Note: the PDK is modified. The flow below ran on IHP SG13G2 with a modified .lib file, in which the cells' delays, pin capacitances and power were randomly rescaled. The results are therefore not those of the original IHP SG13G2. The other PDK files (.lef, .gds, wire RC) are unchanged.

==> src/rtl/msk_and_hpc3o_seq.sv <==
`default_nettype none
// +----------------------------------------------------------------------------+
// | Module   : msk_and_hpc3o_seq                                               |
// | Purpose  : Sequencer for a folded, control-indexed masked HPC3 AND gadget. |
// |            Captures one d-share operand pair, runs NPASS gadget passes    |
// |            (one fresh PRNG word each), XOR-accumulates the gadget output  |
// |            shares and returns the product sharing over valid/ready.       |
// | Ports    : clk, rst                  clock / sync active-high reset       |
// |            in_valid/in_ready/in_a/in_b    operand pair handshake         |
// |            rnd_valid/rnd_ready/rnd_in     PRNG stream                    |
// |            g_ina/g_ina_prev/g_inb/g_rnd/g_s  gadget drive               |
// |            g_out                          gadget output shares          |
// |            out_valid/out_ready/out_data   result sharing handshake      |
// | Revision : 1.0  initial release                                           |
// +----------------------------------------------------------------------------+
module msk_and_hpc3o_seq #(
  parameter int D          = 2,
  parameter int SHIDX_BITS = 3,
  parameter int NPASS      = D - 1,
  parameter int RW         = D * (D - 1)
) (
  input  logic                  clk,
  input  logic                  rst,
  input  logic                  in_valid,
  output logic                  in_ready,
  input  logic [D-1:0]          in_a,
  input  logic [D-1:0]          in_b,
  input  logic                  rnd_valid,
  output logic                  rnd_ready,
  input  logic [RW-1:0]         rnd_in,
  output logic [D-1:0]          g_ina,
  output logic [D-1:0]          g_ina_prev,
  output logic [D-1:0]          g_inb,
  output logic [RW-1:0]         g_rnd,
  output logic [SHIDX_BITS-1:0] g_s,
  input  logic [D-1:0]          g_out,
  output logic                  out_valid,
  input  logic                  out_ready,
  output logic [D-1:0]          out_data
);

  localparam logic [SHIDX_BITS-1:0] c_k_last = SHIDX_BITS'(NPASS - 1);
  localparam logic [SHIDX_BITS-1:0] c_one    = SHIDX_BITS'(1);

  typedef enum logic [1:0] {
    S_IDLE  = 2'd0,
    S_RUN   = 2'd1,
    S_DRAIN = 2'd2,
    S_DONE  = 2'd3
  } state_t;

  state_t                  r_state;
  state_t                  w_state_nxt;
  logic [D-1:0]            r_a;
  logic [D-1:0]            r_b;
  logic [D-1:0]            r_acc;
  logic [SHIDX_BITS-1:0]   r_k;
  logic [SHIDX_BITS-1:0]   r_s;
  logic                    r_fired;
  logic                    r_out_valid;
  logic                    w_in_ready;
  logic                    w_fire;

  // Next-state and handshake decode. rst forces every strobe low so nothing
  // is accepted, consumed or spent in a reset cycle.
  always_comb begin
    w_state_nxt = r_state;
    w_in_ready  = 1'b0;
    w_fire      = 1'b0;
    case (r_state)
      S_IDLE: begin
        w_in_ready = 1'b1;
        if (in_valid) w_state_nxt = S_RUN;
      end
      S_RUN: begin
        w_fire = rnd_valid;
        if (rnd_valid && (r_k == c_k_last)) w_state_nxt = S_DRAIN;
      end
      // One cycle for the gadget output of the final pass to be absorbed.
      S_DRAIN: w_state_nxt = S_DONE;
      S_DONE: begin
        if (out_ready) w_state_nxt = S_IDLE;
      end
      default: w_state_nxt = S_IDLE;
    endcase
    if (rst) begin
      w_in_ready = 1'b0;
      w_fire     = 1'b0;
    end
  end

  always_ff @(posedge clk) begin
    if (rst) begin
      r_state     <= S_IDLE;
      r_a         <= '0;
      r_b         <= '0;
      r_acc       <= '0;
      r_k         <= '0;
      r_s         <= '0;
      r_fired     <= 1'b0;
      r_out_valid <= 1'b0;
    end else begin
      r_state     <= w_state_nxt;
      r_out_valid <= (w_state_nxt == S_DONE);
      // The gadget control is latency-1: the pass index follows its rnd word
      // by one cycle and is zero on any cycle after a stall, which silences
      // every cross term so the accumulator sees g_out = 0.
      r_fired     <= w_fire;
      r_s         <= w_fire ? (r_k + c_one) : '0;
      if (r_fired) r_acc <= r_acc ^ g_out;
      if ((r_state == S_IDLE) && in_valid) begin
        r_a   <= in_a;
        r_b   <= in_b;
        r_acc <= '0;
        r_k   <= '0;
      end else if (w_fire && (r_k != c_k_last)) begin
        r_k <= r_k + c_one;
      end
    end
  end

  // Operands are held from capture to the next IDLE, so ina_prev (previous
  // cycle's ina) is simply the same register.
  assign g_ina      = rst ? '0 : r_a;
  assign g_ina_prev = rst ? '0 : r_a;
  assign g_inb      = rst ? '0 : r_b;
  // Randomness is only exposed on a consuming cycle.
  assign g_rnd      = w_fire ? rnd_in : '0;
  assign g_s        = r_s;
  assign rnd_ready  = w_fire;
  assign in_ready   = w_in_ready;
  assign out_valid  = r_out_valid & ~rst;
  assign out_data   = r_acc;

endmodule
`default_nettype wire

==> config.mk <==
export PLATFORM = ihp-sg13g2
export DESIGN_NAME = msk_and_hpc3o_seq
export DESIGN_NICKNAME = d
export VERILOG_FILES = /design/src/rtl/msk_and_hpc3o_seq.sv
export SDC_FILE = /design/constraint.sdc
export NUM_CORES = 1
export LEC_CHECK = 0
export ABC_AREA = 1
export BUFFER_PORTS_ARGS = -buffer_cell sg13g2_buf_1
export CAP_MARGIN = 20
export CORE_AREA = 30 30 93 96
export DETAILED_ROUTE_END_ITERATION = 8
export DIE_AREA = 0 0 123 126
export LIB_FILES = /design/modified/sg13g2_stdcell_typ_1p20V_25C.lib
export PLACE_DENSITY = 0.66
export SYNTH_ARGS = -nofsm -noshare
export SYNTH_HDL_FRONTEND = slang
export SYNTH_SLANG_ARGS = --single-unit
==> constraint.sdc <==
create_clock -name clk -period 0.8 [get_ports clk]
set_clock_uncertainty 0.2 [all_clocks]
set_input_delay 0.16 -clock clk [delete_from_list [all_inputs] [get_ports clk]]
set_output_delay 0.16 -clock clk [all_outputs]
set_load 0.01 [all_outputs]
==> ihp-sg13g2_excerpts/config.mk <==
# Excerpt of ihp-sg13g2/config.mk
# A value set with ?= is a default, which the design's own settings replace.
export DONT_USE_CELLS += \
sg13g2_lgcp_1 \
sg13g2_sighold \
sg13g2_slgcp_1 \
sg13g2_dfrbp_2
export CORE_MARGIN ?= 17.5
export PLACE_DENSITY ?= 0.65
export MIN_ROUTING_LAYER    ?= Metal2
export MAX_ROUTING_LAYER    ?= Metal5
==> ihp-sg13g2_excerpts/tech.lef <==
# Excerpt of ihp-sg13g2/lef/sg13g2_tech.lef
LAYER Metal2
  TYPE ROUTING ;
  DIRECTION VERTICAL ;
  PITCH 0.48 ;
  WIDTH 0.20 ;
END Metal2
LAYER Metal3
  TYPE ROUTING ;
  DIRECTION HORIZONTAL ;
  PITCH 0.42 ;
  WIDTH 0.20 ;
END Metal3
LAYER Metal4
  TYPE ROUTING ;
  DIRECTION VERTICAL ;
  PITCH 0.48 ;
  WIDTH 0.20 ;
END Metal4
LAYER Metal5
  TYPE ROUTING ;
  DIRECTION HORIZONTAL ;
  PITCH 0.42 ;
  WIDTH 0.20 ;
END Metal5
# Excerpt of ihp-sg13g2/lef/sg13g2_stdcell.lef
SITE CoreSite
  CLASS CORE ;
  SIZE 0.48 BY 3.78 ;
END CoreSite
==> ihp-sg13g2_excerpts/setRC.tcl <==
# Excerpt of ihp-sg13g2/setRC.tcl
# Resistance in kohm and capacitance in pF, per um of wire. Final timing uses extracted values instead.
set_layer_rc -layer Metal2 -resistance 2.53519E-03 -capacitance 1.69121E-04
set_layer_rc -layer Metal3 -resistance 1.54329E-03 -capacitance 1.82832E-04
set_layer_rc -layer Metal4 -resistance 6.31424E-04 -capacitance 1.66454E-04
set_layer_rc -layer Metal5 -resistance 6.84051E-04 -capacitance 8.57431E-05
set_wire_rc -signal -resistance 2.07259E-03 -capacitance 1.73072E-04
set_wire_rc -clock -resistance 2.48603E-03 -capacitance 1.44812E-04
==> ihp-sg13g2_excerpts/modified/cells.lib <==
/* modified .lib (not the original values) */
/* An excerpt, not the whole library; the values are the modified ones that the flow read. Cells:
   for some kinds of gate, the type with the most instances after synthesis of run 1. It also covers
   part of the worst setup path after layout of run 1. Some of that path's arcs have their delay
   table, with only the index points near the path's slews and loads. Further tables are examples,
   with their first few index points only. Other cells, attributes and tables are omitted. */
/* /design/modified/sg13g2_stdcell_typ_1p20V_25C.lib (modified) */
library (sg13g2_stdcell_typ_1p20V_25C) {
  delay_model : table_lookup;
  capacitive_load_unit (1,pf);
  leakage_power_unit : "1pW";
  time_unit : "1ns";
  voltage_unit : "1V";
  input_threshold_pct_fall : 50;
  input_threshold_pct_rise : 50;
  nom_voltage : 1.2;
  output_threshold_pct_fall : 50;
  output_threshold_pct_rise : 50;
  slew_lower_threshold_pct_fall : 20;
  slew_lower_threshold_pct_rise : 20;
  slew_upper_threshold_pct_fall : 80;
  slew_upper_threshold_pct_rise : 80;
  power_lut_template (POWER_7x7ds1) {
    variable_1 : input_transition_time;
    variable_2 : total_output_net_capacitance;
  }
  lu_table_template (TIMING_DELAY_7x7ds1) {
    variable_1 : input_net_transition;
    variable_2 : total_output_net_capacitance;
  }
  power_lut_template (passive_POWER_7x1ds1) {
    variable_1 : input_transition_time;
  }
  cell (sg13g2_a21o_1) {
    area : 12.7008;
    cell_leakage_power : 137.718;
    pin (X) {
      direction : "output";
      function : "((A1*A2)+B1)";
      max_capacitance : 0.3;
      timing () {
        related_pin : "A1";
        timing_sense : positive_unate;
        timing_type : combinational;
        cell_rise (TIMING_DELAY_7x7ds1) {
          index_1 ("0.0186, 0.0966, 0.174");
          index_2 ("0.001, 0.0234");
          values ( \
            "0.0678457, 0.127226", \
            "0.0979801, 0.157466", \
            "0.119336, 0.179765" \
          );
        }
      }
    }
    pin (A1) {
      direction : "input";
      capacitance : 0.00282628;
    }
    pin (A2) {
      direction : "input";
      capacitance : 0.00291963;
    }
    pin (B1) {
      direction : "input";
      capacitance : 0.0027369;
    }
  }
  cell (sg13g2_and2_1) {
    area : 9.072;
    cell_leakage_power : 183.021;
    pin (X) {
      direction : "output";
      function : "(A*B)";
      max_capacitance : 0.3;
      timing () {
        related_pin : "A";
        timing_sense : positive_unate;
        timing_type : combinational;
        cell_rise (TIMING_DELAY_7x7ds1) {
          index_1 ("0.0186, 0.0966");
          index_2 ("0.001, 0.0234, 0.039");
          values ( \
            "0.0464082, 0.0945574, 0.125149", \
            "0.068941, 0.117772, 0.14831" \
          );
        }
      }
    }
    pin (A) {
      direction : "input";
      capacitance : 0.00322905;
    }
    pin (B) {
      direction : "input";
      capacitance : 0.00322087;
    }
  }
  cell (sg13g2_buf_1) {
    area : 7.2576;
    cell_leakage_power : 95.9758;
    pin (X) {
      direction : "output";
      function : "A";
      max_capacitance : 0.3;
    }
    pin (A) {
      direction : "input";
      capacitance : 0.0027387;
    }
  }
  cell (sg13g2_buf_2) {
    area : 9.072;
    pin (X) {
      direction : "output";
      function : "A";
      max_capacitance : 0.6;
      timing () {
        related_pin : "A";
        timing_sense : positive_unate;
        timing_type : combinational;
        cell_rise (TIMING_DELAY_7x7ds1) {
          index_1 ("0.0186, 0.0966");
          index_2 ("0.001, 0.0468");
          values ( \
            "0.0420512, 0.0946515", \
            "0.0701313, 0.123542" \
          );
        }
      }
    }
    pin (A) {
      direction : "input";
      capacitance : 0.0031693;
    }
  }
  cell (sg13g2_dfrbpq_1) {
    area : 48.9888;
    cell_leakage_power : 694.302;
    pin (Q) {
      direction : "output";
      function : "IQ";
      max_capacitance : 0.3;
    }
    pin (CLK) {
      direction : "input";
      capacitance : 0.0034621;
      internal_power () {
        rise_power (passive_POWER_7x1ds1) {
          index_1 ("0.0186, 0.0966, 0.174");
          values ( \
            "0.015576, 0.0150313, 0.0150685" \
          );
        }
      }
    }
    pin (D) {
      direction : "input";
      capacitance : 0.00177452;
    }
    pin (RESET_B) {
      direction : "input";
      capacitance : 0.00635832;
    }
    ff (IQ,IQN) {
      clear : "RESET_B'";
      clocked_on : "CLK";
      next_state : "D";
    }
  }
  cell (sg13g2_dfrbpq_2) {
    area : 50.8032;
    pin (Q) {
      direction : "output";
      function : "IQ";
      max_capacitance : 0.6;
      timing () {
        related_pin : "CLK";
        timing_sense : non_unate;
        timing_type : rising_edge;
        cell_fall (TIMING_DELAY_7x7ds1) {
          index_1 ("0.0186, 0.0966");
          index_2 ("0.001, 0.0468");
          values ( \
            "0.14678, 0.201669", \
            "0.179848, 0.234673" \
          );
        }
      }
    }
    pin (CLK) {
      direction : "input";
      capacitance : 0.00347382;
    }
    pin (D) {
      direction : "input";
      capacitance : 0.0017791;
    }
    pin (RESET_B) {
      direction : "input";
      capacitance : 0.0064134;
    }
    ff (IQ,IQN) {
      clear : "RESET_B'";
      clocked_on : "CLK";
      next_state : "D";
    }
  }
  cell (sg13g2_inv_1) {
    area : 5.4432;
    cell_leakage_power : 100.175;
    pin (Y) {
      direction : "output";
      function : "!(A)";
      max_capacitance : 0.3;
    }
    pin (A) {
      direction : "input";
      capacitance : 0.00289612;
    }
  }
  cell (sg13g2_inv_4) {
    area : 10.8864;
    pin (Y) {
      direction : "output";
      function : "!(A)";
      max_capacitance : 1.2;
      timing () {
        related_pin : "A";
        timing_sense : negative_unate;
        timing_type : combinational;
        cell_rise (TIMING_DELAY_7x7ds1) {
          index_1 ("0.0186, 0.0966");
          index_2 ("0.001, 0.0936");
          values ( \
            "0.0135351, 0.0683718", \
            "0.0251635, 0.102727" \
          );
        }
      }
    }
    pin (A) {
      direction : "input";
      capacitance : 0.0113333;
    }
  }
  cell (sg13g2_nand2_1) {
    area : 7.2576;
    cell_leakage_power : 90.1826;
    pin (Y) {
      direction : "output";
      function : "!(A*B)";
      max_capacitance : 0.3;
      internal_power () {
        related_pin : "B";
        rise_power (POWER_7x7ds1) {
          index_1 ("0.0186, 0.0966");
          index_2 ("0.001, 0.0234");
          values ( \
            "0.00187979, 0.00202197", \
            "0.00173278, 0.00189078" \
          );
        }
      }
    }
    pin (A) {
      direction : "input";
      capacitance : 0.00369399;
    }
    pin (B) {
      direction : "input";
      capacitance : 0.00381199;
    }
  }
  cell (sg13g2_nand2_2) {
    area : 10.8864;
    pin (Y) {
      direction : "output";
      function : "!(A*B)";
      max_capacitance : 0.6;
      timing () {
        related_pin : "A";
        timing_sense : negative_unate;
        timing_type : combinational;
        cell_fall (TIMING_DELAY_7x7ds1) {
          index_1 ("0.0186, 0.0966");
          index_2 ("0.001, 0.0468");
          values ( \
            "0.0183209, 0.0848014", \
            "0.0321184, 0.112124" \
          );
        }
      }
    }
    pin (A) {
      direction : "input";
      capacitance : 0.00715727;
    }
    pin (B) {
      direction : "input";
      capacitance : 0.00731281;
    }
  }
  cell (sg13g2_nor2_1) {
    area : 7.2576;
    cell_leakage_power : 73.8019;
    pin (Y) {
      direction : "output";
      function : "!(A+B)";
      max_capacitance : 0.3;
      internal_power () {
        related_pin : "B";
        rise_power (POWER_7x7ds1) {
          index_1 ("0.0186, 0.0966");
          index_2 ("0.001, 0.0234");
          values ( \
            "0.00255497, 0.00303285", \
            "0.00245955, 0.00274313" \
          );
        }
      }
    }
    pin (A) {
      direction : "input";
      capacitance : 0.00316231;
    }
    pin (B) {
      direction : "input";
      capacitance : 0.00303582;
    }
  }
  cell (sg13g2_nor2b_1) {
    area : 9.072;
    pin (Y) {
      direction : "output";
      function : "!(A+!B_N)";
      max_capacitance : 0.3;
      timing () {
        related_pin : "A";
        timing_sense : negative_unate;
        timing_type : combinational;
        cell_rise (TIMING_DELAY_7x7ds1) {
          index_1 ("0.0186, 0.0966");
          index_2 ("0.001, 0.0234");
          values ( \
            "0.0271979, 0.129428", \
            "0.0448557, 0.156587" \
          );
        }
      }
    }
    pin (A) {
      direction : "input";
      capacitance : 0.00304042;
    }
    pin (B_N) {
      direction : "input";
      capacitance : 0.00235657;
    }
  }
  cell (sg13g2_o21ai_1) {
    area : 9.072;
    cell_leakage_power : 126.64;
    pin (Y) {
      direction : "output";
      function : "!((A1+A2)*B1)";
      max_capacitance : 0.3;
      timing () {
        related_pin : "A1";
        timing_sense : negative_unate;
        timing_type : combinational;
        cell_rise (TIMING_DELAY_7x7ds1) {
          index_1 ("0.0186, 0.0966");
          index_2 ("0.001, 0.0234");
          values ( \
            "0.0427786, 0.143121", \
            "0.0610229, 0.16386" \
          );
        }
      }
    }
    pin (A1) {
      direction : "input";
      capacitance : 0.00407958;
    }
    pin (A2) {
      direction : "input";
      capacitance : 0.00404213;
    }
    pin (B1) {
      direction : "input";
      capacitance : 0.00388365;
    }
  }
  cell (sg13g2_tiehi) {
    area : 7.2576;
    cell_leakage_power : 59.8081;
    pin (L_HI) {
      direction : "output";
      function : "1";
    }
  }
  cell (sg13g2_xnor2_1) {
    area : 14.5152;
    cell_leakage_power : 173.343;
    pin (Y) {
      direction : "output";
      function : "!(A^B)";
      max_capacitance : 0.3;
      timing () {
        related_pin : "A";
        timing_sense : non_unate;
        timing_type : combinational;
        cell_rise (TIMING_DELAY_7x7ds1) {
          index_1 ("0.0186, 0.0966");
          index_2 ("0.001, 0.0234, 0.039");
          values ( \
            "0.0614676, 0.210649, 0.312272", \
            "0.0925897, 0.246999, 0.349033" \
          );
        }
      }
    }
    pin (A) {
      direction : "input";
      capacitance : 0.00607153;
    }
    pin (B) {
      direction : "input";
      capacitance : 0.00549537;
    }
  }
}
Results with the modified .lib:
Word-level counts from Yosys, hierarchy flattened
Cells that the tools add are included.
{"block": "op_classes", "n_bitwise": 4, "n_mux": 11, "n_eq_ne": 4, "reduce_logical": 8, "addsub": 1}
{"operator": "2-to-1 mux 2 bit", "count": 6}
{"operator": "one-hot mux 2 bit (4 select lines)", "count": 1}
{"operator": "== test 2 bit (second input constant)", "count": 3}
{"operator": "2-to-1 mux 1 bit", "count": 4}
{"operator": "OR reduction 2 bit", "count": 2}
{"operator": "adder 3 x 1 -> 3 bit (second input constant)", "count": 1}
{"operator": "logical AND 1 bit", "count": 3}
{"operator": "zero test 3 bit", "count": 1}
{"operator": "nonzero test 3 bit", "count": 1}
{"operator": "== test 2 x 1 -> 1 bit (second input constant)", "count": 1}
{"operator": "zero test 2 bit", "count": 1}
{"operator": "NOT 1 bit", "count": 2}
{"operator": "bitwise XOR 2 bit", "count": 1}
{"operator": "bitwise AND 1 bit", "count": 1}
{"block": "totals", "elab_cells": 36, "output_inout_bits": 16, "ff_bits": 16, "in_bits": 13}

Longest topological paths before layout
Gate-level depths: netlist of run 1.
{"block": "logic_depth", "depth_word": 5, "depth_mapped": 8, "mapped_depth_nobuf": 8}

Worst setup path before layout of run 1
Ideal clock, no wire load.
{"block": "synth_timing", "path_kind": "reg-to-output", "startpoint": "register r_state[0]", "endpoint": "output g_rnd[0]", "required_time_ns": 0.440, "t_arrival_ns": 0.428, "path_slack_ns": 0.012, "path_buffers": 0, "stages_incl_launch_ff": 5, "path_cell_list": "dfrbpq_1 > nand2_2 > inv_1 > nand2_2 > nor2b_1"}
{"block": "synth_via", "elab_chain_cells": 4}
{"item": "start, declared", "line": "52", "text": "state_t r_state;"}
{"item": "start signal, assigned", "line": "103", "text": "r_state <= w_state_nxt;"}
{"item": "== test 2 x 1 -> 1 bit", "line": "70", "text": "case (r_state)"}
{"item": "2-to-1 mux 1 bit", "line": "70"}
{"item": "2-to-1 mux 1 bit", "line": "86", "text": "if (rst) begin"}
{"item": "2-to-1 mux 2 bit", "line": "128", "text": "assign g_rnd = w_fire ? rnd_in : '0;"}
{"item": "end, declared", "line": "34", "text": "output logic [RW-1:0] g_rnd,"}
No other way between the ends.

Worst setup path in the final report of run 1
{"block": "layout_timing", "startpoint": "register r_state[1]", "endpoint": "output g_rnd[1]"}
The elaborated chain is that of the path after synthesis.

The excerpt's cells in the synthesized netlist of run 1
{"cell": "nand2_1", "count": 18, "total_area_um2": 130.6}
{"cell": "dfrbpq_1", "count": 16, "total_area_um2": 783.8}
{"cell": "nor2_1", "count": 15, "total_area_um2": 108.9}
{"cell": "inv_1", "count": 9, "total_area_um2": 49.0}
{"cell": "nor2b_1", "count": 8, "total_area_um2": 72.6}
{"cell": "o21ai_1", "count": 5, "total_area_um2": 45.4}
{"cell": "nand2_2", "count": 3, "total_area_um2": 32.7}
{"cell": "xnor2_1", "count": 2, "total_area_um2": 29.0}
{"cell": "and2_1", "count": 2, "total_area_um2": 18.1}
{"cell": "buf_1", "count": 2, "total_area_um2": 14.5}
{"cell": "a21o_1", "count": 1, "total_area_um2": 12.7}
{"cell": "inv_4", "count": 1, "total_area_um2": 10.9}
{"cell": "tiehi", "count": 1, "total_area_um2": 7.3}
{"cell": "types not in the excerpt (8)", "count": 11, "total_area_um2": 121.6}
{"cell": "total", "count": 94, "total_area_um2": 1437.0}

Cell delays on the worst setup path of the routed design of run 1
With extracted wires. A load is pins plus wire; the timer also models wire resistance, so a delay can differ from the table's value at that load.
{"block": "layout_path_start", "path_kind": "reg-to-output", "launch_clk_at_ns": 0.1351}
{"cell": "dfrbpq_2", "arc": "CLK -> Q", "edge_in_out": "rise -> fall", "wire_delay_in_ns": 0.0000, "input_transition_ns": 0.0373, "fanout": 2, "load_pF": 0.0160, "cell_delay_ns": 0.1727, "out_arrival_ns": 0.3078}
{"cell": "inv_4", "arc": "A -> Y", "edge_in_out": "fall -> rise", "wire_delay_in_ns": 0.0001, "input_transition_ns": 0.0330, "fanout": 2, "load_pF": 0.0113, "cell_delay_ns": 0.0222, "out_arrival_ns": 0.3301}
{"cell": "nand2_2", "arc": "A -> Y", "edge_in_out": "rise -> fall", "wire_delay_in_ns": 0.0001, "input_transition_ns": 0.0172, "fanout": 3, "load_pF": 0.0127, "cell_delay_ns": 0.0350, "out_arrival_ns": 0.3651}
{"cell": "inv_2", "arc": "A -> Y", "edge_in_out": "fall -> rise", "wire_delay_in_ns": 0.0000, "input_transition_ns": 0.0324, "fanout": 2, "load_pF": 0.0133, "cell_delay_ns": 0.0321, "out_arrival_ns": 0.3973}
{"cell": "nand2_2", "arc": "A -> Y", "edge_in_out": "rise -> fall", "wire_delay_in_ns": 0.0001, "input_transition_ns": 0.0287, "fanout": 3, "load_pF": 0.0109, "cell_delay_ns": 0.0348, "out_arrival_ns": 0.4322}
{"cell": "nor2b_1", "arc": "A -> Y", "edge_in_out": "fall -> rise", "wire_delay_in_ns": 0.0000, "input_transition_ns": 0.0293, "fanout": 1, "load_pF": 0.0042, "cell_delay_ns": 0.0446, "out_arrival_ns": 0.4769}
{"cell": "buf_2", "arc": "A -> X", "edge_in_out": "rise -> rise", "wire_delay_in_ns": 0.0000, "input_transition_ns": 0.0415, "fanout": 1, "load_pF": 0.0138, "cell_delay_ns": 0.0650, "out_arrival_ns": 0.5419}
{"block": "layout_path_end", "t_arrival_ns": 0.5421, "required_time_ns": 0.4400, "path_slack_ns": -0.1021}

Results with the modified .lib:
==> impl_results.md, run 1 <==
- Mux cell area share after synthesis: 0%
- CTS buffer count: 5
- Vias: 753
- Mean area per synthesized cell: 15.3 um^2
- Vias per Instance: 4.43
- CTS sink cnt: 16
- Final global-route overflow total: 0
- First-pass GRT wire length: between 4000 and 5000 um
- Worst hold path class: in2reg
- Top Usage Layer GRT: Metal2
- Cell count after synthesis: 94
- Hold Path Depth: 4
- Nets: between 150 and 200
- Power density cells: 1040 nW/um^2
- Post-layout util: about 53%
- DP Wirelength: 2470 um
- Vias in the first global route: between 700 and 800
- PnR worst setup slack: -0.102 ns
- Die height: 126 um
- Worst hold slack: -0.0100 ns
- Arr. time, crit path: 0.54 ns
- Die span in x: ~120 um
- Yosys reg bits: 16
- RSZ-0062 raised after global routing: yes
- Die area: around 15,000 um^2
- Starting Density: a little over a third
- Clk Latency, worst-skew pair: 0.14 ns
- Synthesized area: 1440 um^2
- Drt pass-1 iters: 3
- Pins Over Slew Limit: 0
- Row Count: 17
- Buffers on Ports: 28
- Sequential share of the synthesized area: 54.5%
- Multi-input gate area: 575 um^2
- Final non-filler cell total: 170
- F_max: around 1.1 GHz
- Worst setup SP type: flip-flop
- Main combinational cell family by area after synthesis: simple AND/OR/NAND/NOR gates
- DRT iter0 DRCs: 27
- CP Data Required Time: approximately 0.44 ns
- DRC violations left: 0
- Slew Limit Headroom: 94.2%
- Worst setup EP type: primary output
- Storage element area: 791 um^2
- Tot GR Track Use: ~3.0%
- R2R Setup Slk: -0.08 ns
- Commonest cells after routing, fill and taps aside: buf_1 (34), buf_2 (24), nand2_1 (16), tiehi (16), nor2_1 (15)
- H-tree Lvls: 2
- Xor/xnor cell area share of the yosys netlist: between 2 and 2.5%
- Final hold vios: 1
- Yosys cell types: 21
- Hold Path End: r_out_valid
- Failing checks: hold timing, setup timing
- Grt Metal3 use: ~3.0%
- # hold bufs at CTS: 4
- Synth-to-layout area growth: 47.1%
- Crit Path Max Fanout: 3
- Status: finished with violations
- Clk slew on worst S/H paths: approximately 0.04 ns
- Tapcells: 0
- Worst Min Path Start: out_ready
- Placer congestion estimate: just under 0.5
- Largest net degree at the start of global routing: 8
- Worst R2R End: r_state[0]
- Peak VDD IR: around 5800 uV
- Pleak: approximately 0.13 uW
- Drt total wl: roughly 3200 um
- Commonest non-fill, non-tap cell in the layout: buf_1
- Yosys Warn Count: 1
- Post-synthesis compound-gate area fraction: between 4 and 5%
- Io pins: 29
- Max Buffers Root-to-Sink: 2
- Metal2 Use GR: 9.89%
- CTS Root Cell: buf_2
- DRT antenna net count: 0
- Routed len/inst: between 15 and 20 um
- Max-fanout violation count: 0
- Diodes inserted: 0
- Simple-gate share of the synthesized area: 31.9%
- Fillcell total: approximately 240
- Max Cap Viol: 0
- Metal4 usage: 0%
- Worst flop-to-flop path startpoint: r_state[1]
- Critical path class: reg2out
- Initial antenna violation count: 0
- Core ar.: 4010 um^2
- CTS tree: built
- Total placed cells including tap cells: about 150
- Period minus WS final: 0.902 ns
- Final setup viols: 16
- Share of cells above drive strength 1: between 20% and 30%
- Worst Max-Slew Pin Slew: ~0.14 ns
- R2R depth: 11
- Tcrit/Tclk final: 113%
-- stage by stage --
| step | total power (uW) | setup slack (ns) | area (um^2) | setup TNS, ns |
|---|---|---|---|---|
| 4_1_cts | 2210 | -0.117 | 2110 | -0.732 |
| 5_1_grt | 2280 | -0.169 | 2110 | -1.54 |
| 3_5_place_dp | 1820 | -0.0809 | 1870 | -0.807 |
| 3_3_place_gp | 1820 | -0.0648 | 1870 | -0.705 |
| 6_report | 2210 | -0.102 | 2110 | -0.667 |
| 2_1_floorplan | 1730 | 0.0122 | 1550 | 0 |
-- critical path, stage by stage (launching register included) --
cell and delay (ns):
dfrbpq_2 0.17, inv_4 0.02, nand2_2 0.03, inv_2 0.03, nand2_2 0.03, nor2b_1 0.04
buf_2 0.06
-- power breakdown --
part / switching [uW] / total, uW / internal, uW
Combinational: 128 / 265 / 137
Sequential: 13.0 / 1610 / 1600
Clock: 193 / 330 / 137
Total: 334 / 2210 / 1870
-- how the worst max path moves through the flow --
stage          slack [ns]       end  startpoint
4_1_cts             -0.12  g_rnd[1]  r_state[1]
6_report            -0.10  g_rnd[1]  r_state[1]
3_3_place_gp        -0.06    r_k[0]         rst
5_1_grt             -0.17  g_rnd[1]  r_state[1]
3_5_place_dp        -0.08    r_k[0]         rst
2_1_floorplan        0.01  g_rnd[0]  r_state[0]
-- sequential cells by signal, indices dropped and copies added (netlist names) --
signal       flops
r_a              2
r_state          2
r_k              3
g_s              3
r_b              2
out_data         2
r_fired          1
r_out_valid      1
-- per-layer routing --
| layer | routed length (um) | vias to the layer above |
|---|---|---|
| Metal5 | 0 | - |
| Metal4 | 15 | 0 |
| Metal3 | 950 | 2 |
| Metal2 | 2260 | 318 |
| Metal1 | - | 433 |
-- kinds of logic (layout without fill, tap and decap cells) --
logic type,after synthesis,in the layout
DFF,16,16
and+or+nand+nor,55,55
buffers and inverters,14,75
AOI/OAI and AO/OA,6,6
xor gates and xnor gates,2,2
other,1,16
-- synth_stat cells --
| cell | instances | area (um^2) |
|---|---|---|
| o21ai_1 | 5 | 45.4 |
| nand2_1 | 18 | 131 |
| nor2_1 | 15 | 109 |
| inv_4 | 1 | 10.9 |
| and2_1 | 2 | 18.1 |
| inv_1 | 9 | 49.0 |
| tiehi | 1 | 7.26 |
| inv_2 | 1 | 7.26 |
| nor2b_1 | 8 | 72.6 |
| buf_1 | 2 | 14.5 |
| nor3_2 | 1 | 16.3 |
| nor2_2 | 2 | 21.8 |
| dfrbpq_1 | 16 | 784 |
| xnor2_1 | 2 | 29.0 |
| nor3_1 | 2 | 18.1 |
| nand2_2 | 3 | 32.7 |
| nand3_1 | 2 | 18.1 |
| nand2b_1 | 1 | 9.07 |
| inv_8 | 1 | 18.1 |
| nand3b_1 | 1 | 12.7 |
| a21o_1 | 1 | 12.7 |
-- repair_timing --
action                                 in CTS  in global routing
setup buffers                              12                  2
gates resized for setup                    24                  3
setup endpoints to repair                  19                 24
endpoints found under the hold margin       6                  2
pin swaps                                   4                  2
-- area by class of cell --
type	count	share of cell area, %
tie cells	16	5.49
flip-flops and latches	16	37.4
clock buffers	5	2.15
repair buffers	58	23.6
inverters	12	4.12
multi-input cells	63	27.2
(Power assumes the default switching activity.)
==> inputs of run 2 (changes only) <==
--- a/config.mk
+++ b/config.mk
@@ -5,14 +5,13 @@
 export SDC_FILE = /design/constraint.sdc
 export NUM_CORES = 1
 export LEC_CHECK = 0
-export ABC_AREA = 1
 export BUFFER_PORTS_ARGS = -buffer_cell sg13g2_buf_1
 export CAP_MARGIN = 20
 export CORE_AREA = 30 30 93 96
 export DETAILED_ROUTE_END_ITERATION = 8
 export DIE_AREA = 0 0 123 126
 export LIB_FILES = /design/modified/sg13g2_stdcell_typ_1p20V_25C.lib
-export PLACE_DENSITY = 0.66
+export PLACE_DENSITY = 0.65
 export SYNTH_ARGS = -nofsm -noshare
 export SYNTH_HDL_FRONTEND = slang
 export SYNTH_SLANG_ARGS = --single-unit
Results with the modified .lib:
==> impl_results.md, run 2 <==
- Core ar.: 4010 um^2
- Setup_tns: -3.21 ns
- Pleak: roughly 0.13 uW
- Arr. time, crit path: about 0.74 ns
- Tcrit/Tclk final: 138%
- Cell count after synthesis: 85
- Nets: roughly 180
- Peak VDD IR: around 5500 uV
- Die area: about 15,000 um^2
- Main synth FF type: dfrbpq_1
- Hold Path End: r_k[0]
- Worst Min Path Start: in_valid
- DRT antenna net count: 0
- Worst hold path class: in2reg
- Period minus WS final: ~1.1 ns
- Max Buffers Root-to-Sink: 2
- Die height: around 130 um
- Drt pass-1 iters: 4
- CTS buffer count: 5
- Sequential share of the synthesized area: 55.2%
- Worst Max-Slew Pin Slew: 0.118 ns
- Worst R2R End: r_k[0]
- Share of cells above drive strength 1: between 20% and 30%
- Synthesized area: 1420 um^2
- CP Data Required Time: between 0.4 and 0.5 ns
- Vias: between 700 and 800
- DP Wirelength: around 2700 um
- Diodes inserted: 0
- Tot GR Track Use: approximately 3.2%
- Hold Path Depth: 2
- Routed len/inst: approximately 21 um
- Synth top area cells: dfrbpq_1 (55%), a21oi_1 (4.5%), nor2b_1 (3.8%), nor3_1 (3.8%), o21ai_1 (3.8%)
- Failing checks: setup timing
- Tapcells: 0
- Post-synth top area cell: dfrbpq_1
- Initial antenna violation count: 0
- Final setup viols: 25
- Yosys Warn Count: 1
- Power density cells: between 1000 and 1500 nW/um^2
- PnR worst setup slack: -0.303 ns
- Clk slew on worst S/H paths: approximately 0.040 ns
- Worst flop-to-flop path startpoint: r_state[1]
- Placer congestion estimate: approximately 0.53
- Top post-synthesis cells by count: dfrbpq_1 (16), a21oi_1 (7), nor2_1 (7)
- Clk Latency, worst-skew pair: about 0.14 ns
- F_max: about 0.91 GHz
- Commonest cells after routing, fill and taps aside: buf_1 (42), buf_2 (20), tiehi (16)
- Io pins: 29
- Critical path class: reg2out
- Row Count: 17
- Max Cap Viol: 0
- Vias in the first global route: ~800
- RSZ-0062 raised after global routing: yes
- Post-synth top area share: between 50 and 60%
- R2R Setup Slk: -0.20 ns
- Synth-to-layout area growth: 53.5%
- Starting Density: between 30% and 40%
- CTS Root Cell: buf_2
- Slew Limit Headroom: between 90% and 100%
- Commonest non-fill, non-tap cell in the layout: buf_1
- Pins Over Slew Limit: 0
- DRT iter0 DRCs: 43
- H-tree Lvls: 2
- R2R depth: 4
- Count leader, synth: dfrbpq_1
- Vias per Instance: about 4.7
- Final hold vios: 0
- Worst hold slack: around 0.015 ns
- Max-fanout violation count: 0
- Yosys cell types: 22
- Yosys reg bits: 16
- Largest net degree at the start of global routing: 8
- CTS sink cnt: 16
- CTS tree: built
- Crit Path Max Fanout: 4
- First-pass GRT wire length: ~5200 um
- Mean area per synthesized cell: between 15 and 20 um^2
- Worst setup SP type: flip-flop
- Drt total wl: 3500 um
- Worst setup EP type: primary output
- Status: finished with violations
- Die span in x: 123 um
- DRC violations left: 0
- Final global-route overflow total: 0
- Buffers on Ports: 28
run 2: cell types whose count changed in the layout (fill, tap and decap cells not counted), sizes merged, moves of 6 or more:
cell   before  now
inv        12    6
nor2       17    7
a21oi       0    7
buf        59   65
nand2      21    3
run 2: cells by family (layout without fill, tap and decap cells):
| group | after synthesis | count (layout) | synth area share (%) |
|---|---|---|---|
| AOI/OAI and AO/OA | 15 | 15 | 10.2 |
| xor gates and xnor gates | 4 | 4 | 4.09 |
| buffers and inverters | 11 | 76 | 4.99 |
| DFF | 16 | 16 | 55.2 |
| muxes | 2 | 2 | 2.56 |
| other | 1 | 16 | 0.512 |
| and+or+nand+nor | 36 | 36 | 22.4 |
run 2: worst max-delay path by stage:
stage | startpoint | to | slack (ns) | cells after the start
after global placement | rnd_valid | r_k[0] | -0.18 | 5
after CTS | r_state[1] | g_rnd[0] | -0.28 | 5
after global routing | r_state[1] | g_rnd[0] | -0.38 | 5
final | r_state[1] | g_rnd[0] | -0.30 | 5
after floorplan | r_state[1] | g_rnd[0] | -0.20 | 4
after detailed placement | rnd_valid | g_rnd[0] | -0.19 | 6
run 2: final cells by class:
cell class                 instances  area [um^2]
multi-input combinational         57          604
fill                             246         1830
sequential                        16          793
timing repair buffer              62          562
clock buffer                       8         67.1
inverter                           6         34.5
tie                               16          116
run 2: layer usage:
| layer | global-route usage [%] | wire length (um) | part of all wire, % |
|---|---|---|---|
| Metal3 | 4.41 | 1360 | 39 |
| Metal5 | 0 | 0 | 0 |
| Metal2 | 8.49 | 1910 | 54 |
| Metal4 | 0.418 | 237 | 6.8 |
run 2: where the power goes:
group          switching, uW  internal, uW
clock network            212           184
registers               9.76          1580
logic                    118           126
run 2: critical path, cell delays in order, from the launching register on:
cell and delay [ns]:
dfrbpq_2 0.17, nand3b_1 0.08, or2_1 0.18, inv_2 0.05, and2_1 0.06, buf_2 0.06
run 2: per-stage QoR:
stage	util [%]	cell area (um^2)	std cells	power (uW)	setup WS [ns]
3_5_place_dp	46.8	1880	143	1800	-0.189
4_1_cts	54.0	2160	164	2240	-0.281
3_3_place_gp	46.8	1880	143	1790	-0.179
2_1_floorplan	-	1550	100	1710	-0.196
6_report	54.3	2180	165	2230	-0.303
5_1_grt	54.3	2180	165	2300	-0.377
run 2: what timing repair did:
action	4_1_cts	5_1_grt
hold endpoints to repair	6	0
pin swaps	4	5
gates cloned	0	0
endpoints found under the setup margin	26	26
setup buffers	10	5
hold buffers	5	0
gates resized for setup	24	2
==> inputs of run 3 (changes only) <==
--- a/config.mk
+++ b/config.mk
@@ -12,6 +12,7 @@
 export DIE_AREA = 0 0 123 126
 export LIB_FILES = /design/modified/sg13g2_stdcell_typ_1p20V_25C.lib
 export PLACE_DENSITY = 0.65
+export SKIP_CTS_REPAIR_TIMING = 1
 export SYNTH_ARGS = -nofsm -noshare
 export SYNTH_HDL_FRONTEND = slang
 export SYNTH_SLANG_ARGS = --single-unit
Results with the modified .lib:
==> impl_results.md, run 3 (synthesized netlist as in run 2, its figures left out) <==
- DRT antenna net count: 0
- Die height: ~130 um
- Starting Density: between 30% and 40%
- Buffers on Ports: 28
- F_max: 0.924 GHz
- Power density cells: between 1000 and 1500 nW/um^2
- Max Buffers Root-to-Sink: 2
- Tcrit/Tclk final: 135%
- Clk slew on worst S/H paths: ~0.04 ns
- Final non-filler cell total: about 160
- Multi-input gate area: a little over 600 um^2
- Max Cap Viol: 0
- Critical path class: reg2out
- Initial antenna violation count: 0
- Peak VDD IR: 6290 uV
- CTS sink cnt: 16
- Tot GR Track Use: 2.91%
- Pins Over Slew Limit: 0
- Crit-path slowest cell: dfrbpq_2
- PnR worst setup slack: -0.282 ns
- Pleak: between 0.1 and 0.15 uW
- Storage element area: around 800 um^2
- Diodes inserted: 0
- Vias in the first global route: roughly 720
- Tapcells: 0
- WL Metal4: ~110 um
- Crit path cell chain: nand3b_1, or2_1, inv_2, and2_1, buf_2
- DP Wirelength: roughly 2700 um
- Die area: 15,500 um^2
- Crit Path Max Fanout: 4
- Nets: around 180
- First-pass GRT wire length: ~4700 um
- CP top delay family: simple AND/OR/NAND/NOR gates
- Drt pass-1 iters: 4
- Failing checks: setup timing
- Fillcell total: 244
- Post-layout util: 54.0%
- DRC violations left: 0
- Max-fanout violation count: 0
- CP max stage delay: 0.17 ns
- Placer congestion estimate: roughly 0.53
- Commonest non-fill, non-tap cell in the layout: buf_1
- Die span in x: 123 um
- Core ar.: 4010 um^2
- RSZ-0062 raised after global routing: yes
- Final setup viols: 26
- Row Count: 17
- Slew Limit Headroom: between 90% and 100%
- Largest net degree at the start of global routing: 8
- H-tree Lvls: 2
- Period minus WS final: 1.08 ns
- Routed len/inst: between 20 and 25 um
- Io pins: 29
- Crit path buf inv count: 2
- Total placed cells including tap cells: about 140
- Vias: approximately 770
- Final global-route overflow total: 0
- CTS tree: built
- CTS buffer count: 5
- Status: finished with violations
- Final hold vios: 0
- Commonest cells after routing, fill and taps aside: buf_1 (37), buf_2 (23), tiehi (16)
- Routed wl Metal3: 1360 um
- Share of cells above drive strength 1: between 20% and 30%
- DRT iter0 DRCs: 52
- CTS Root Cell: buf_2
- Worst setup EP type: primary output
- Metal2 wire length: 2000 um
- Clk Latency, worst-skew pair: roughly 0.14 ns
- Drt total wl: between 3000 and 4000 um
- Arr. time, crit path: between 0.7 and 0.8 ns
- Vias per Instance: 4.71
- Worst setup SP type: flip-flop
- Worst Max-Slew Pin Slew: between 0.1 and 0.15 ns
- Synth-to-layout area growth: 52.7%
- Worst hold path class: in2reg
- CP Data Required Time: around 0.44 ns
run 3: layout make-up:
| type | instances | share of cell area [%] |
|---|---|---|
| Clock buffer | 8 | 3.10 |
| Inverter | 6 | 1.59 |
| Multi-Input combinational cell | 57 | 27.9 |
| Sequential cell | 16 | 36.6 |
| Tie cell | 16 | 5.36 |
| Timing Repair Buffer | 60 | 25.5 |
run 3: stage by stage:
stage / setup WS [ns] / area [um^2] / total power [uW] / setup TNS [ns] / hold slack [ns]
finish: -0.282 / 2170 / 2230 / -2.54 / 0.00570
global route: -0.365 / 2170 / 2300 / -3.80 / -0.00269
CTS: -0.322 / 1940 / 2190 / -3.10 / -0.0591
detailed placement: -0.189 / 1880 / 1800 / -2.64 / 0.0473
global placement: -0.179 / 1880 / 1790 / -2.50 / 0.0436
floorplan: -0.196 / 1550 / 1710 / -1.21 / 0.0313
run 3: worst paths after layout:
| kind | slack [ns] | start | depth (start not counted) | endpoint |
|---|---|---|---|---|
| hold / removal | 0.006 | out_ready | 3 | r_out_valid |
| hold reg to reg | 0.11 | r_k[0] | 2 | r_k[0] |
| setup / recovery | -0.28 | r_state[1] | 5 | g_rnd[0] |
| setup reg to reg | -0.14 | r_state[1] | 6 | r_a[0] |
run 3: power by group:
part	switching (uW)	internal [uW]
clock network	213	184
registers	9.82	1580
logic	115	128
run 3: routing by layer:
layer	part of all wire [%]	GRT usage, %
Metal2	58	7.74
Metal3	39	4.34
Metal4	3.1	0
Metal5	0	0
run 3: worst min-delay path, stage by stage:
cell and delay (ns):
buf_1 0.05, a21oi_1 0.07, buf_1 0.04
